<file path="config.mk">
export PLATFORM = asap7
export DESIGN_NAME = frac_lut
export DESIGN_NICKNAME = d
export VERILOG_FILES = /design/src/rtl/frac_lut.sv
export SDC_FILE = /design/constraint.sdc
export NUM_CORES = 1
export LEC_CHECK = 0
export ABC_CLOCK_PERIOD_IN_PS = 300
export BUFFER_PORTS_ARGS = -buffer_cell BUFx3_ASAP7_75t_R
export CORE_ASPECT_RATIO = 0.7
export CORE_MARGIN = 1.5
export CORE_UTILIZATION = 57
export CORNER = TC
export CTS_CLUSTER_SIZE = 30
export DETAILED_ROUTE_END_ITERATION = 7
export PLACE_DENSITY_LB_ADDON = 0.05
export REMOVE_ABC_BUFFERS = 1
export SKIP_CTS_REPAIR_TIMING = 1
export SLEW_MARGIN = 20
export SYNTH_ARGS = -nofsm -noshare
export SYNTH_HDL_FRONTEND = slang
export SYNTH_SLANG_ARGS = --single-unit
</file>
<file path="constraint.sdc">
# times in ps, capacitances in fF
create_clock -name clk -period 300 [get_ports clk]
set_clock_uncertainty 5 [all_clocks]
set_input_delay 60 -clock clk [delete_from_list [all_inputs] [get_ports clk]]
set_output_delay 60 -clock clk [all_outputs]
set_load 5 [all_outputs]
</file>
<file path="src/rtl/frac_lut.sv">
// frac_lut: fracturable LUT whose truth table is loaded through a daisy-chained shift register.
// Define FRAC_LUT_REG_OUT_EN to register out0/out1 (1-cycle latency); otherwise they are combinational.
module frac_lut #(
   parameter int INPUTS       = 4,
   parameter int MEM_SIZE     = 2**INPUTS,
   parameter int CONFIG_WIDTH = 1
) (
   input  logic                    clk,
   input  logic                    rst,
   input  logic                    config_en,
   input  logic [CONFIG_WIDTH-1:0] config_in,
   output logic [CONFIG_WIDTH-1:0] config_out,
   input  logic                    frac_mode,
   input  logic [INPUTS-1:0]       addr,
   output logic                    out0,
   output logic                    out1,
   output logic                    config_done
);

   localparam int LOADING_CYCLES = MEM_SIZE / CONFIG_WIDTH;
   localparam int CNT_W          = $clog2(LOADING_CYCLES + 1);

   if (INPUTS < 2 || MEM_SIZE != 2**INPUTS || (MEM_SIZE % CONFIG_WIDTH) != 0) begin : g_bad_params
      $error("frac_lut: illegal INPUTS/MEM_SIZE/CONFIG_WIDTH combination");
   end

   logic [MEM_SIZE-1:0] mem;
   logic [MEM_SIZE-1:0] mem_shifted;
   logic [CNT_W-1:0]    cnt;

   // Written as shift-then-insert so it stays legal even when CONFIG_WIDTH == MEM_SIZE.
   always_comb begin
      mem_shifted                   = mem << CONFIG_WIDTH;
      mem_shifted[CONFIG_WIDTH-1:0] = config_in;
   end

   // NOTE: clocked state uses non-blocking (<=) so every flop samples pre-edge values;
   // mem is a plain flop vector (not a RAM macro), so it is reset along with cnt.
   always_ff @(posedge clk) begin
      if (rst) begin
         mem <= '0;
         cnt <= '0;
      end else if (config_en) begin
         mem <= mem_shifted;
         if (cnt != CNT_W'(LOADING_CYCLES))
            cnt <= cnt + CNT_W'(1);
      end
   end

   assign config_done = (cnt == CNT_W'(LOADING_CYCLES));
   assign config_out  = mem[MEM_SIZE-1 -: CONFIG_WIDTH];

   logic [INPUTS-1:0] lo_idx;
   logic [INPUTS-1:0] hi_idx;
   logic              lut0;
   logic              lut1;
   logic              out_en;

   // NOTE: every always_comb output gets a default first, so no path can infer a latch.
   always_comb begin
      lo_idx = addr;
      hi_idx = addr;
      lut1   = 1'b0;
      if (frac_mode) begin
         // Fractured: the MSB picks the half, so lower and upper halves share addr[INPUTS-2:0].
         lo_idx[INPUTS-1] = 1'b0;
         hi_idx[INPUTS-1] = 1'b1;
         lut1             = mem[hi_idx];
      end
      lut0   = mem[lo_idx];
      out_en = config_done & ~config_en;
   end

`ifdef FRAC_LUT_REG_OUT_EN
   always_ff @(posedge clk) begin
      if (rst) begin
         out0 <= 1'b0;
         out1 <= 1'b0;
      end else begin
         out0 <= lut0 & out_en;
         out1 <= lut1 & out_en;
      end
   end
`else
   assign out0 = lut0 & out_en;
   assign out1 = lut1 & out_en;
`endif

endmodule

</file>
<file path="asap7_excerpts/config.mk">
# Excerpt of asap7/config.mk
# The design's config.mk overrides what is set with ?=.
export DONT_USE_CELLS          = *x1p*_ASAP7* *xp*_ASAP7*
export DONT_USE_CELLS          += SDF* ICG*
export IO_PLACER_H             ?= M4
export IO_PLACER_V             ?= M5
export PLACE_DENSITY ?= 0.60
export MIN_ROUTING_LAYER       ?= M2
export MIN_CLK_ROUTING_LAYER   ?= M4
export MAX_ROUTING_LAYER       ?= M7
</file>
<file path="asap7_excerpts/tech.lef">
# Excerpt of asap7/lef/asap7_tech_1x_201209.lef
LAYER M2
  TYPE ROUTING ;
  DIRECTION HORIZONTAL ;
  WIDTH 0.018 ;
  PITCH 0.045 0.036 ;
END M2
LAYER M3
  TYPE ROUTING ;
  DIRECTION VERTICAL ;
  PITCH 0.036 ;
  WIDTH 0.018 ;
END M3
LAYER M4
  TYPE ROUTING ;
  DIRECTION HORIZONTAL ;
  PITCH 0.048 ;
  WIDTH 0.024 ;
END M4
LAYER M5
  TYPE ROUTING ;
  DIRECTION VERTICAL ;
  PITCH 0.048 ;
  WIDTH 0.024 ;
END M5
LAYER M6
  TYPE ROUTING ;
  DIRECTION HORIZONTAL ;
  PITCH 0.064 ;
  WIDTH 0.032 ;
END M6
LAYER M7
  TYPE ROUTING ;
  DIRECTION VERTICAL ;
  PITCH 0.064 ;
  WIDTH 0.032 ;
  TYPE ROUTING ;
  DIRECTION VERTICAL ;
END M7
# Excerpt of asap7/lef/asap7sc7p5t_28_R_1x_220121a.lef
SITE asap7sc7p5t
  CLASS CORE ;
  SIZE 0.054 BY 0.270 ;
END asap7sc7p5t
</file>
<file path="asap7_excerpts/setRC.tcl">
# Excerpt of asap7/setRC.tcl
# kohm/um and fF/um, for estimates until the routed wires are extracted.
set_layer_rc -layer M2 -resistance 4.62311E-02 -capacitance 1.84542E-01
set_layer_rc -layer M3 -resistance 3.63251E-02 -capacitance 1.53955E-01
set_layer_rc -layer M4 -resistance 2.03083E-02 -capacitance 1.89434E-01
set_layer_rc -layer M5 -resistance 1.93005E-02 -capacitance 1.71593E-01
set_layer_rc -layer M6 -resistance 1.18619E-02 -capacitance 1.76146E-01
set_layer_rc -layer M7 -resistance 1.25311E-02 -capacitance 1.47030E-01
set_wire_rc -signal -resistance 3.23151E-02 -capacitance 1.73323E-01
set_wire_rc -clock -resistance 5.13971E-02 -capacitance 1.44549E-01
</file>
<file path="asap7_excerpts/cells.lib">
/* Excerpt of the cell library that the flow read, with its values unchanged. It holds, for a
   selection of cell families, the type with the most instances after synthesis of the first run. It
   also covers part of the worst setup path after synthesis of the first run. Delay tables are given
   for some arcs of that path. Of an arc's conditions, only those that set its delay on the path are
   kept. All files have the units and conditions of the first. Everything else is left out. */
/* asap7/lib/NLDM/asap7sc7p5t_AO_RVT_TT_nldm_211120.lib.gz */
library (asap7sc7p5t_AO_RVT_TT_nldm_211120) {
  delay_model : table_lookup;
  capacitive_load_unit (1,ff);
  leakage_power_unit : "1pW";
  time_unit : "1ps";
  voltage_unit : "1V";
  input_threshold_pct_fall : 50;
  input_threshold_pct_rise : 50;
  nom_temperature : 25;
  nom_voltage : 0.7;
  output_threshold_pct_fall : 50;
  output_threshold_pct_rise : 50;
  slew_lower_threshold_pct_fall : 10;
  slew_lower_threshold_pct_rise : 10;
  slew_upper_threshold_pct_fall : 90;
  slew_upper_threshold_pct_rise : 90;
  operating_conditions (PVT_0P7V_25C) {
    process : 1;
    temperature : 25;
    voltage : 0.7;
  }
  lu_table_template (delay_template_7x7_x1) {
    variable_1 : input_net_transition;
    variable_2 : total_output_net_capacitance;
  }
  cell (AO21x2_ASAP7_75t_R) {
    area : 0.10206;
    pin (Y) {
      direction : output;
      function : "(A1 * A2) + (B)";
      max_capacitance : 92.16;
      timing () {
        related_pin : "B";
        timing_sense : positive_unate;
        timing_type : combinational;
        when : "(!A1 * A2)";
        cell_rise (delay_template_7x7_x1) {
          index_1 ("5, 10, 20, 40, 80, 160, 320");
          index_2 ("1.44, 2.88, 5.76, 11.52, 23.04, 46.08, 92.16");
          values ( \
            "15.6328, 18.9114, 24.8906, 36.4369, 59.3044, 104.916, 196.065", \
            "17.4474, 20.7418, 26.7015, 38.2107, 61.1493, 106.752, 197.889", \
            "20.6927, 23.9607, 29.9539, 41.5236, 64.4069, 110.035, 201.192", \
            "25.7721, 29.0122, 35.1681, 46.7278, 69.6303, 115.288, 206.426", \
            "32.6044, 36.0854, 42.1554, 53.7693, 76.815, 122.396, 213.526", \
            "41.605, 45.3627, 51.5856, 63.1861, 86.0922, 131.777, 223.035", \
            "52.6921, 56.9721, 63.6187, 75.3216, 98.082, 143.785, 235.046" \
          );
        }
      }
    }
    pin (A1) {
      direction : input;
      capacitance : 0.556339;
    }
    pin (A2) {
      direction : input;
      capacitance : 0.5718;
    }
    pin (B) {
      direction : input;
      capacitance : 0.572446;
    }
  }
}
/* asap7/lib/NLDM/asap7sc7p5t_INVBUF_RVT_TT_nldm_220122.lib.gz */
library (asap7sc7p5t_INVBUF_RVT_TT_nldm_211120) {
  cell (INVx1_ASAP7_75t_R) {
    area : 0.04374;
    leakage_power () {
      value : 51.1588;
    }
    pin (Y) {
      direction : output;
      function : "!A";
      max_capacitance : 46.08;
    }
    pin (A) {
      direction : input;
      capacitance : 0.619928;
    }
  }
}
/* asap7/lib/NLDM/asap7sc7p5t_OA_RVT_TT_nldm_211120.lib.gz */
library (asap7sc7p5t_OA_RVT_TT_nldm_211120) {
  cell (OA211x2_ASAP7_75t_R) {
    area : 0.11664;
    leakage_power () {
      value : 158.446;
    }
    pin (Y) {
      direction : output;
      function : "(A1 * B * C) + (A2 * B * C)";
      max_capacitance : 92.16;
    }
    pin (A1) {
      direction : input;
      capacitance : 0.488092;
    }
    pin (A2) {
      direction : input;
      capacitance : 0.516908;
    }
    pin (B) {
      direction : input;
      capacitance : 0.393812;
    }
    pin (C) {
      direction : input;
      capacitance : 0.404454;
    }
  }
}
/* asap7/lib/NLDM/asap7sc7p5t_SEQ_RVT_TT_nldm_220123.lib */
library (asap7sc7p5t_SEQ_RVT_TT_nldm_220123) {
  lu_table_template (delay_template_7x7) {
    variable_1 : input_net_transition;
    variable_2 : total_output_net_capacitance;
  }
  cell (DFFHQNx1_ASAP7_75t_R) {
    area : 0.2916;
    leakage_power () {
      value : 229.737;
    }
    pin (QN) {
      direction : output;
      function : "IQN";
      max_capacitance : 46.08;
      timing () {
        related_pin : "CLK";
        timing_sense : non_unate;
        timing_type : rising_edge;
        cell_rise (delay_template_7x7) {
          index_1 ("5, 10, 20, 40, 80, 160, 320");
          index_2 ("0.72, 1.44, 2.88, 5.76, 11.52, 23.04, 46.08");
          values ( \
            "46.8856, 51.7585, 59.6949, 73.0025, 96.6372, 142.289, 233.065", \
            "48.6113, 53.4897, 61.4278, 74.7336, 98.3684, 144.016, 234.801", \
            "51.8696, 56.7494, 64.6866, 77.9935, 101.628, 147.28, 238.056", \
            "57.2704, 62.1524, 70.0953, 83.3979, 107.046, 152.682, 243.462", \
            "64.7174, 69.5804, 77.5282, 90.8352, 114.478, 160.117, 250.894", \
            "74.8327, 79.7006, 87.6505, 100.964, 124.6, 170.263, 261.046", \
            "88.0252, 92.9301, 100.866, 114.184, 137.832, 183.475, 274.383" \
          );
        }
      }
    }
    pin (CLK) {
      direction : input;
      capacitance : 0.474736;
    }
    pin (D) {
      direction : input;
      capacitance : 0.558822;
    }
    ff (IQN,IQNN) {
      clocked_on : "CLK";
      next_state : "!D";
    }
  }
}
/* asap7/lib/NLDM/asap7sc7p5t_SIMPLE_RVT_TT_nldm_211120.lib.gz */
library (asap7sc7p5t_SIMPLE_RVT_TT_nldm_211120) {
  lu_table_template (delay_template_7x7_x1) {
    variable_1 : input_net_transition;
    variable_2 : total_output_net_capacitance;
  }
  cell (AND5x2_ASAP7_75t_R) {
    area : 0.2916;
    pin (Y) {
      direction : output;
      function : "(A * B * C * D * E)";
      max_capacitance : 368.64;
      timing () {
        related_pin : "E";
        timing_sense : positive_unate;
        timing_type : combinational;
        cell_rise (delay_template_7x7_x1) {
          index_1 ("5, 10, 20, 40, 80, 160, 320");
          index_2 ("5.76, 11.52, 23.04, 46.08, 92.16, 184.32, 368.64");
          values ( \
            "49.6507, 62.7399, 86.5214, 132.417, 223.635, 405.928, 770.311", \
            "50.8171, 63.9418, 87.6989, 133.59, 224.82, 407.121, 771.498", \
            "52.7088, 65.8344, 89.598, 135.497, 226.704, 409.009, 773.393", \
            "55.7327, 68.8504, 92.6101, 138.512, 229.746, 412.02, 776.404", \
            "60.1443, 73.3997, 97.2791, 143.204, 234.438, 416.721, 781.101", \
            "66.0025, 79.4502, 103.484, 149.594, 240.946, 423.158, 787.526", \
            "72.7798, 86.6897, 111.044, 157.17, 248.643, 431.323, 795.487" \
          );
        }
      }
    }
    pin (A) {
      direction : input;
      capacitance : 0.997415;
    }
    pin (B) {
      direction : input;
      capacitance : 0.948971;
    }
    pin (C) {
      direction : input;
      capacitance : 0.977818;
    }
    pin (D) {
      direction : input;
      capacitance : 0.947618;
    }
    pin (E) {
      direction : input;
      capacitance : 0.934934;
    }
  }
  cell (NAND2x1_ASAP7_75t_R) {
    area : 0.08748;
    leakage_power () {
      value : 91.2355;
    }
    pin (Y) {
      direction : output;
      function : "(!A) + (!B)";
      max_capacitance : 46.08;
    }
    pin (A) {
      direction : input;
      capacitance : 0.990183;
    }
    pin (B) {
      direction : input;
      capacitance : 0.990331;
    }
  }
  cell (OR3x1_ASAP7_75t_R) {
    area : 0.08748;
    leakage_power () {
      value : 98.7865;
    }
    pin (Y) {
      direction : output;
      function : "(A) + (B) + (C)";
      max_capacitance : 46.08;
    }
    pin (A) {
      direction : input;
      capacitance : 0.591509;
    }
    pin (B) {
      direction : input;
      capacitance : 0.553062;
    }
    pin (C) {
      direction : input;
      capacitance : 0.553348;
    }
  }
}
</file>
# Word-level counts from Yosys, hierarchy flattened
# Index checks and enable logic that the tools add are counted.
# classes
addsub,1
n_lt_le_gt_ge,2
eq_ne,2
n_mux,6
bitwise_logic,4
n_reduce_logical,1
# ops
cell,count
"4-bit by 5-bit less-than comparator with 1-bit output, second input constant",2
"5-bit by 1-bit adder with 5-bit output, second input constant",1
"5-bit equality test, second input constant",1
"5-bit != test, second input constant",1
1-bit binary-select mux with 4-bit select,1
1-bit 2-to-1 mux,4
1-bit AND,3
1-bit binary-select mux with 3-bit select,1
2-bit AND reduction,1
1-bit NOT,1
# word_totals
ff_bits,21
inputBits,9
out_inout_bits,4
wordCells,18

# Logic depth before layout (Yosys ltp)
# Gate-level depths: netlist of the first run.
# depth
depth_word,4
ltp_mapped,7
ltp_nobuf,5

# Worst setup path after synthesis of the first run
# Ideal clock, no wire load.
# synth_timing
path_kind,flip-flop to output port
from,register cnt[0]
to,output out0
arrival_ps,218.8
t_required_ps,235.0
slack_ps,16.2
stages_incl_launch_ff,5
n_path_buf,0
path_cell_list,DFFHQNx1 -> AND5x2 -> AND2x4 -> AND5x1 -> AO21x2
# synth_between
elab_chain_cells,3
# synth_lines
element,line_no,text
"start, declared",29,logic [CNT_W-1:0] cnt;
"start signal, assigned",46,cnt <= cnt + CNT_W'(1);
5-bit equality test,50,assign config_done = (cnt == CNT_W'(LOADING_CYCLES));
via config_done,17,output logic config_done
1-bit AND,71,out_en = config_done & ~config_en;
1-bit AND,85,assign out0 = lut0 & out_en;
"end, declared",15,"output logic out0,"
# The timed path passes the listed nets, and every way through them passes these cells.

# Final worst setup path of the first run
# layout_timing
from,register cnt[1]
to,output out0
# layout_between
elab_chain_cells,3
# layout_lines
element,line_no
5-bit equality test,50
1-bit AND,71
1-bit AND,85
# Every way passes these cells.

# Cells and area after synthesis of the first run, for the excerpt's cell types
# synth_cells_by_type
cell_type,count,total_area_um2
NAND2x1,25,2.187
DFFHQNx1,21,6.124
OA211x2,19,2.216
INVx1,13,0.569
OR3x1,8,0.700
AND5x2,1,0.292
AO21x2,1,0.102
other types (19),33,3.572
total,121,15.761

# Worst setup path after synthesis of the first run, arc by arc
# Ideal clock, no wire load.
# synth_path_start
path_kind,flip-flop to output port
launch_clock_arrival_ps,0.0
# synth_arcs
cell_type,arc,edge_in_out,in_slew_ps,fanout,output_load_fF,arc_delay_ps
DFFHQNx1,CLK->QN,rise->rise,0.0,6,4.75,66.6
AND5x2,E->Y,rise->rise,52.5,3,6.94,59.8
AND2x4,B->Y,rise->rise,40.2,3,1.57,26.6
AND5x1,C->Y,rise->rise,9.8,1,0.57,38.9
AO21x2,B->Y,rise->rise,15.4,1,5.00,26.9
# synth_capture
arrival_ps,218.8
t_required_ps,235.0
slack_ps,16.2

==> metrics.cfg, run 1 <==
[outcome]
status=finished with violations
violations=setup timing

[floorplan]
core_sq_um=25.4
start_util_pct=62.1
core.rowCount=15
die-width_um=9.28
die_h_um=7.40
dieArea_sq_um=68.7
io_pins=13

[synth]
ys_seq_area_share_pct=38.9
avgSynthCellArea_sq_um=0.130
ys_ff_latch=21
yosysTopAreaCell=DFFHQNx1
synth_most_common_cell=NAND2x1
syn_inst=121
yosysWarnings=1
synth_top_area_share_pct=38.9
synth_ff_type=DFFHQNx1
syn_area_sq_um=15.8
async_flop_share_pct=0
synthTopCellsByArea=DFFHQNx1 39%, OA211x2 14%, NAND2x1 14%
yosysUniqueCellTypes=26
synth_commonest_cells=25 x NAND2x1, 21 x DFFHQNx1, 19 x OA211x2, 13 x INVx1, 8 x OR3x1

[critical_path]
cp.arrival_ps=263
worst_r2r_startpoint=cnt[1]
crit_start=cnt[1]
critical_path_class=reg -> out
worstPathRequired_ps=235
startpoint_type=flip-flop
critical_path_peak_fanout=3
slowest_stage=DFFHQNx1
worstSetupEndpointType=output port
crit_chain=AND5x2 > AND2x4 > AND5x1 > AO21x2 > BUFx6f
slowest_delay_ps=66

[sta]
maxSlewViolCount=0
clock.fmax_mhz=3040
post-route-period-util_pct=109
final_hold_viol_count=0
setup_viol=2
rsz0062_at_grt=yes
whs_ps=32.5
tightest_slew_ps=117
relSlewSlack_pct=63.5
setup_ws_ps=-28.4
finalSetupTns_ps=-52.4
finalCriticalPeriod_ps=328

[clocking]
cts_root_buf=BUFx2
cts.sinks=21
cts_buffers=3
h-tree-depth=1
insertion_delay_ps=47
clockBufferDepth=2
cts_tree=built
cts.clk_slew.worst_paths_ps=36

[detailed_routing]
viasPerCell=6.28
drtIter0Drc=19
wl_per_cell_um=1.47
wl_m4_um=21
routed_wl_um=255
wl_m2_um=115
first_pass_iters=3
drc_errors=0
dr_total_vias=1086
postRouteAntennaNets=0
wl_m3_um=113
top_layer_used=M5

[placement]
dp_hpwl_um=184
numPortBuffers=12
gp_congestion=0.482

[finish]
syn_to_final_growth_pct=15.8
drive_gt1_share_pct=44.8
nNetsFinal=153
num_antenna_cells=0

[global_route]
track_usage_pct=4.69
grt_pass1_vias=927
grt_overflow=0
grt_pass1_wl_um=408
grt_max_degree=22

[worst_hold_path]
min_path_type=in -> reg
hold_start=config_in

[power_and_ir_drop]
p_leak_nw=16.5
p_total_mw=0.162
powerDensity_nw_per_um2=8870
ir_worst_vdd_v=0.00193

[run]
max_cap_viol_count=0

## flip-flops by register name, indices dropped and copies added, names as in the netlist
| name | flops |
|---|---|
| cnt | 5 |
| mem | 16 |
## placed cells by master, fill, tap and decap left out, types with 2 or more instances in the layout
cell,Yosys,final
DFFHQNx1,21,21
BUFx6f,1,2
INVx1,13,13
OAI21x1,2,2
BUFx2,3,4
BUFx3,2,24
NAND2x1,25,25
OA211x2,19,19
OA21x2,5,5
OR3x1,8,8
INVx2,3,3
AND3x1,4,4
## cell families after synthesis
kind of cell | after synthesis | synth area share, %
AOI/OAI and AO/OA | 28 | 20.0
and+or+nand+nor | 47 | 28.6
buffers and inverters | 24 | 11.5
xor gates and xnor gates | 1 | 1.11
DFF | 21 | 38.9
## routing by layer
metal  up-vias  global-route usage [%]
M1         450                       -
M2         584                    11.1
M7           -                       0
M4           6                    2.64
M6           0                       0
M5           0                   0.990
M3          46                    8.13
## layout make-up
cell class	instances	area, sq um
inverter	16	0.744
tap	30	0.875
timing repair buffer	26	2.39
multi-input combinational	76	7.83
clock buffer	4	0.292
sequential	21	6.12
fill	148	7.12
## worst max-delay path: cells and delay by family, from the launching register on
| kind | cells | cell delay (ps) |
|---|---|---|
| buf+inv | 1 | 19 |
| flops | 1 | 66 |
| simple gates | 3 | 111 |
| compound gates | 1 | 19 |
## through the flow
stage / setup slack (ps) / cell area [sq um] / cells / util, %
floorplan: 16.1 / 14.7 / 113 / -
global placement: -4.63 / 17.0 / 159 / 66.9
detailed placement: -7.55 / 17.0 / 159 / 66.9
CTS: -37.0 / 17.3 / 163 / 68.0
global route: -34.0 / 18.3 / 173 / 72.0
finish: -28.4 / 18.3 / 173 / 72.0
## final timing paths
| kind | endpoint | slack, ps | depth (start not counted) |
|---|---|---|---|
| worst max-delay path | out0 | -28 | 5 |
| worst min-delay path | mem[0] | 33 | 2 |
| worst max register to register | cnt[4] | 71 | 6 |
| worst min register to register | cnt[2] | 64 | 2 |
## where the power goes
group          total (mW)  switching [mW]  internal (mW)
combinational      0.0320          0.0148         0.0172
clock              0.0388          0.0251         0.0136
sequential         0.0911         0.00377         0.0874
Note: power is estimated with default switching activity, not from simulation.
==> inputs of run 2 (changes only) <==
- ABC_AREA: not set -> 1
- CORE_UTILIZATION: 57 -> 58
==> metrics.cfg, run 2 <==
[detailed_routing]
wl_per_cell_um=1.46  ; -0.76%
first_pass_iters=2  ; -1
viasPerCell=6.13  ; -2.4%
drtIter0Drc=22  ; +3
postRouteAntennaNets=0  ; unchanged
routed_wl_um=275  ; +7.8%
drc_errors=0  ; unchanged
wl_m3_um=121  ; +7.1%
dr_total_vias=1152  ; +6.1%
wl_m4_um=21  ; unchanged
wl_m2_um=128  ; +11%

[critical_path]
worstPathRequired_ps=235  ; about the same
cpLargestDelayFamily=flip-flops
r2r_setup_slack_ps=99  ; +28 ps
cp_num_buf_inv=2  ; +1
worst_r2r_startpoint=cnt[1]
startpoint_type=flip-flop
critical_path_class=reg -> out
r2r_end=cnt[3]
cp.arrival_ps=228  ; -35 ps
slowest_delay_ps=72  ; +7 ps
ff2ff_path_depth=4  ; -2
critical_path_peak_fanout=3  ; unchanged
crit_chain=NAND3x2 > NOR2x2 > AND2x4 > INVx4 > AOI21x1 > BUFx3
worstSetupEndpointType=output port
slowest_stage=DFFHQNx1

[synth]
syn_area_sq_um=17.3  ; +10%
ys_ff_latch=21  ; unchanged
yosysUniqueCellTypes=22  ; -15%
avgSynthCellArea_sq_um=0.124  ; -4.9%
synth_comb_area_leader=compound AO/OA/AOI/OAI gates
synth_ff_type=DFFHQNx1
synth-simple-area-share_pct=16.9  ; -12 points
synth-compound-area-share_pct=36.1  ; +16 points
synthAdderAreaFrac_pct=0  ; unchanged
yosysTopAreaCell=DFFHQNx1
ys_seq_area_share_pct=35.3  ; -3.5 points
synth-xor-area-share_pct=0  ; -1.1 points
synth_top_area_share_pct=35.3  ; -3.5 points
synthTopCellsByArea=DFFHQNx1 35%, OA21x2 16%, AOI21x1 11%
syn_inst=140  ; +16%
yosysWarnings=1  ; unchanged
synth_most_common_cell=OA21x2
synth_commonest_cells=27 x OA21x2, 21 x DFFHQNx1, 19 x INVx1, 16 x AOI21x1, 10 x OAI21x1
async_flop_share_pct=0  ; unchanged

[sta]
finalSetupTns_ps=0  ; +52.4 ps
tightest_slew_ps=62.4  ; -54.4 ps
relSlewSlack_pct=80.5  ; +17 points
final_hold_viol_count=0  ; unchanged
post-route-period-util_pct=97.8  ; -12 points
setup_viol=0  ; -2
clock.fmax_mhz=3410  ; +12%
maxSlewViolCount=0  ; unchanged
rsz0062_at_grt=yes
finalCriticalPeriod_ps=293  ; -35.0 ps

[finish]
drive_gt1_share_pct=44.2  ; -0.52 points
regMostFlops=mem
fillers=151  ; +2.0%
reg_top3=mem x16, cnt x5
nNetsFinal=166  ; +8.5%
multi_input_area_sq_um=9.24  ; +18%
largest_reg_flops=16  ; unchanged
regArea_sq_um=6.14  ; +0.24%
num_antenna_cells=0  ; unchanged
final_common_cell=OA21x2
final_cell_mix=27 x OA21x2, 20 x DFFHQNx1, 19 x INVx1, 19 x BUFx3, 16 x AOI21x1
syn_to_final_growth_pct=13.2

[floorplan]
core_sq_um=28.0  ; +10%
die-width_um=9.53  ; +2.7%
io_pins=13  ; unchanged
dieArea_sq_um=72.2  ; +5.1%
die_h_um=7.57  ; +2.4%
start_util_pct=61.9  ; -0.20 points
core.rowCount=16  ; +1

[clocking]
insertion_delay_ps=47  ; about the same
cts_tree=built
cts_root_buf=BUFx2
clockBufferDepth=2  ; unchanged
h-tree-depth=1  ; unchanged
cts.sinks=21  ; unchanged
cts_buffers=3  ; unchanged
cts.clk_slew.worst_paths_ps=36  ; about the same

[worst_hold_path]
hold_start=rst
worstHoldPathCells=2  ; unchanged
hold_end=cnt[4]
min_path_type=in -> reg

[global_route]
grt_pass1_wl_um=484  ; +19%
track_usage_pct=5.02  ; +0.33 points
grt_overflow=0  ; unchanged
grt_pass1_vias=1084  ; +17%
grt_max_degree=19  ; -14%

[outcome]
status=finished clean

[power_and_ir_drop]
p_total_mw=0.164  ; +1.5%
powerDensity_nw_per_um2=8380  ; -5.6%
ir_worst_vdd_v=0.00197  ; +2.1%
p_leak_nw=17.3  ; +4.8%

[placement]
dp_hpwl_um=208  ; +13%
gp_congestion=0.486  ; +0.79%
numPortBuffers=12  ; unchanged

[run]
max_cap_viol_count=0  ; unchanged

[run 2: changes by cell type after synthesis, sizes merged]
cell and delta:
XNOR2 -1, OA211 -18, NOR2 +10, AND5 -2
AND3 -3, AOI21 +16, NAND2 -18, OA21 +22
NAND3 +1, OAI21 +8, AO21 +2, INV +9
AND2 +1, OR3 -8
[run 2: how the worst max path moves through the flow]
stage	start	to	slack, ps	cells past startpoint
global route	cnt[4]	out0	-4	7
CTS	cnt[0]	out1	-15	6
finish	cnt[0]	out0	7	6
floorplan	cnt[1]	out0	44	5
detailed placement	addr[0]	out1	24	8
global placement	addr[0]	out1	28	8
[run 2: kinds of logic (layout without fill, tap and decap cells)]
| group | after synthesis | count (layout) |
|---|---|---|
| and+or+nand+nor | 28 | 28 |
| AOI/OAI and AO/OA | 58 | 58 |
| buffers and inverters | 33 | 49 |
| DFF | 21 | 21 |
[run 2: through the flow]
stage / setup slack, ps / instances / hold slack [ps] / instance area [sq um] / util (%)
3_5_place_dp: 23.9 / 180 / 46.5 / 18.8 / 67.2
3_3_place_gp: 28.1 / 180 / 46.2 / 18.8 / 67.2
5_1_grt: -3.74 / 188 / 11.0 / 19.6 / 70.1
2_1_floorplan: 44.1 / 132 / 45.4 / 16.5 / -
6_report: 6.62 / 188 / 14.0 / 19.6 / 70.1
4_1_cts: -14.7 / 184 / 12.7 / 19.1 / 68.3
[run 2: power by group]
part | total [mW] | switching [mW] | internal, mW
registers | 0.0912 | 0.00396 | 0.0872
logic | 0.0346 | 0.0184 | 0.0162
clock network | 0.0387 | 0.0250 | 0.0136
[run 2: per-layer routing]
layer  share of wire, %  GRT usage, %
M7                    0             0
M6                    0             0
M5                  1.1         0.882
M4                  7.6          2.06
M3                   44          8.82
M2                   47          12.7
[run 2: area by class of cell]
type	instances	area share [%]
clock buffers	4	1.49
inverters	25	6.17
multi-input cells	86	47.1
flip-flops and latches	21	31.3
well taps	32	4.75
repair buffers	20	9.21
==> inputs of run 3 (changes only) <==
- ABC_CLOCK_PERIOD_IN_PS: 300 -> 380
- CORE_ASPECT_RATIO: 0.7 -> not set
- CORE_UTILIZATION: 58 -> 60
- clock period: 300 -> 380 ps (I/O delays scaled with it)
==> metrics.cfg, run 3 (synthesis results as in run 2) <==
[sta]
setup_ws_ps=43.2  ; +36.6 ps
clock.fmax_mhz=2970
post-route-period-util_pct=88.6
maxSlewViolCount=0  ; unchanged
finalCriticalPeriod_ps=337
setup_viol=0  ; unchanged
final_hold_viol_count=0  ; unchanged
relSlewSlack_pct=74.5  ; -6.0 points
rsz0062_at_grt=no
finalSetupTns_ps=0  ; unchanged
tightest_slew_ps=81.7  ; +19.3 ps

[detailed_routing]
wl_m4_um=13  ; -38%
routed_wl_um=256  ; -6.9%
dr_total_vias=1051  ; -8.8%
viasPerCell=5.62  ; -8.3%
postRouteAntennaNets=0  ; unchanged
wl_m3_um=113  ; -6.6%
wl_m2_um=123  ; -3.9%
drtIter0Drc=34  ; +55%
wl_per_cell_um=1.37  ; -6.4%
drc_errors=0  ; unchanged
first_pass_iters=2  ; unchanged

[critical_path]
crit_cells=6  ; unchanged
worstSetupEndpointType=output port
crit_path_frequent_cell=NOR2x2
slowest_delay_ps=88  ; +16 ps
cp.arrival_ps=256  ; +27 ps
critical_path_class=reg -> out
crit_chain=NAND3x2 > NOR2x2 > AND2x4 > INVx2 > NOR2x2 > BUFx3
critical_path_peak_fanout=6  ; +3
cpLargestDelayFamily=flip-flops
cp_num_buf_inv=2  ; unchanged
worst_r2r_startpoint=cnt[1]
crit_start=cnt[1]
worstPathRequired_ps=299  ; +64 ps
ff2ff_path_depth=3  ; -1
slowest_stage=DFFHQNx1
startpoint_type=flip-flop

[finish]
largest_reg_flops=16  ; unchanged
final_cell_mix=27 x OA21x2, 21 x DFFHQNx1, 19 x INVx1, 16 x AOI21x1, 13 x BUFx3
num_antenna_cells=0  ; unchanged
final_common_cell=OA21x2
nNetsFinal=159  ; -4.2%
regMostFlops=mem
reg_top3=mem x16, cnt x5
syn_to_final_growth_pct=9.75
drive_gt1_share_pct=40.3  ; -4.0 points

[clocking]
cts.clk_slew.worst_paths_ps=35  ; about the same
cts_buffers=3  ; unchanged
cts.sinks=21  ; unchanged
h-tree-depth=1  ; unchanged
cts_root_buf=BUFx2
insertion_delay_ps=47  ; about the same
cts_tree=built
clockBufferDepth=2  ; unchanged

[global_route]
track_usage_pct=4.99  ; -0.031 points
grt_pass1_vias=1043  ; -3.8%
grt_max_degree=20  ; +1
grt_pass1_wl_um=447  ; -7.6%
grt_overflow=0  ; unchanged

[run]
max_cap_viol_count=0  ; unchanged

[floorplan]
io_pins=13  ; unchanged
dieArea_sq_um=70.1  ; -2.9%
start_util_pct=63.2  ; +1.3 points
die_h_um=8.38  ; +11%
core_sq_um=27.4  ; -2.0%
core.rowCount=19  ; +3
die-width_um=8.38  ; -12%

[placement]
numPortBuffers=12  ; unchanged
dp_hpwl_um=196  ; -6.0%
gp_congestion=0.496  ; +2.0%
post-place-ws_ps=62.2  ; +38.3 ps

[outcome]
status=finished clean

[worst_hold_path]
worstHoldPathCells=2  ; unchanged
hold_start=rst
min_path_type=in -> reg

[power_and_ir_drop]
ir_worst_vdd_v=0.00318  ; +61%
p_leak_nw=15.7  ; -9.2%
powerDensity_nw_per_um2=6740  ; -20%

==> run 3: final timing paths <==
kind | end | slack [ps]
max | out1 | 43
min | cnt[4] | 31
max reg2reg | cnt[3] | 179
min reg2reg | mem[13] | 45
==> run 3: layout make-up <==
class	instances	area [sq um]
multi-input cells	86	9.19
fillers	180	8.40
flip-flops and latches	21	6.12
inverters	25	1.18
repair buffers	13	1.14
well taps	38	1.11
clock buffers	4	0.292
==> run 3: power breakdown <==
group | total (mW) | internal, mW | switching, mW | leakage (nW)
sequential | 0.0724 | 0.0689 | 0.00352 | 4.72
combinational | 0.0255 | 0.0118 | 0.0138 | 10.7
clock | 0.0304 | 0.0108 | 0.0196 | 0.273
==> run 3: worst register-to-register path: stages, from the launching register on <==
cell and delay, ps:
DFFHQNx1 88, OR4x1 56, NAND2x1 14, AND3x2 29
==> run 3: routing by layer <==
| metal | global-route usage, % | part of all wire, % | up-vias |
|---|---|---|---|
| M1 | - | - | 469 |
| M3 | 9.13 | 44 | 33 |
| M2 | 12.3 | 48 | 542 |
| M5 | 1.39 | 2.3 | 0 |
| M6 | 0 | 0 | 0 |
| M4 | 1.55 | 5.1 | 7 |
| M7 | 0 | 0 | - |
==> run 3: metrics by stage <==
step	cell area [sq um]	cells	util (%)	hold WS [ps]	total power [mW]
after floorplan	16.5	132	-	45.4	0.0940
after detailed placement	18.7	183	68.3	46.9	0.101
after global placement	18.7	183	68.3	46.8	0.100
after global routing	19.0	187	69.4	28.4	0.132
after CTS	19.0	187	69.4	29.4	0.129
final	19.0	187	69.4	31.0	0.128
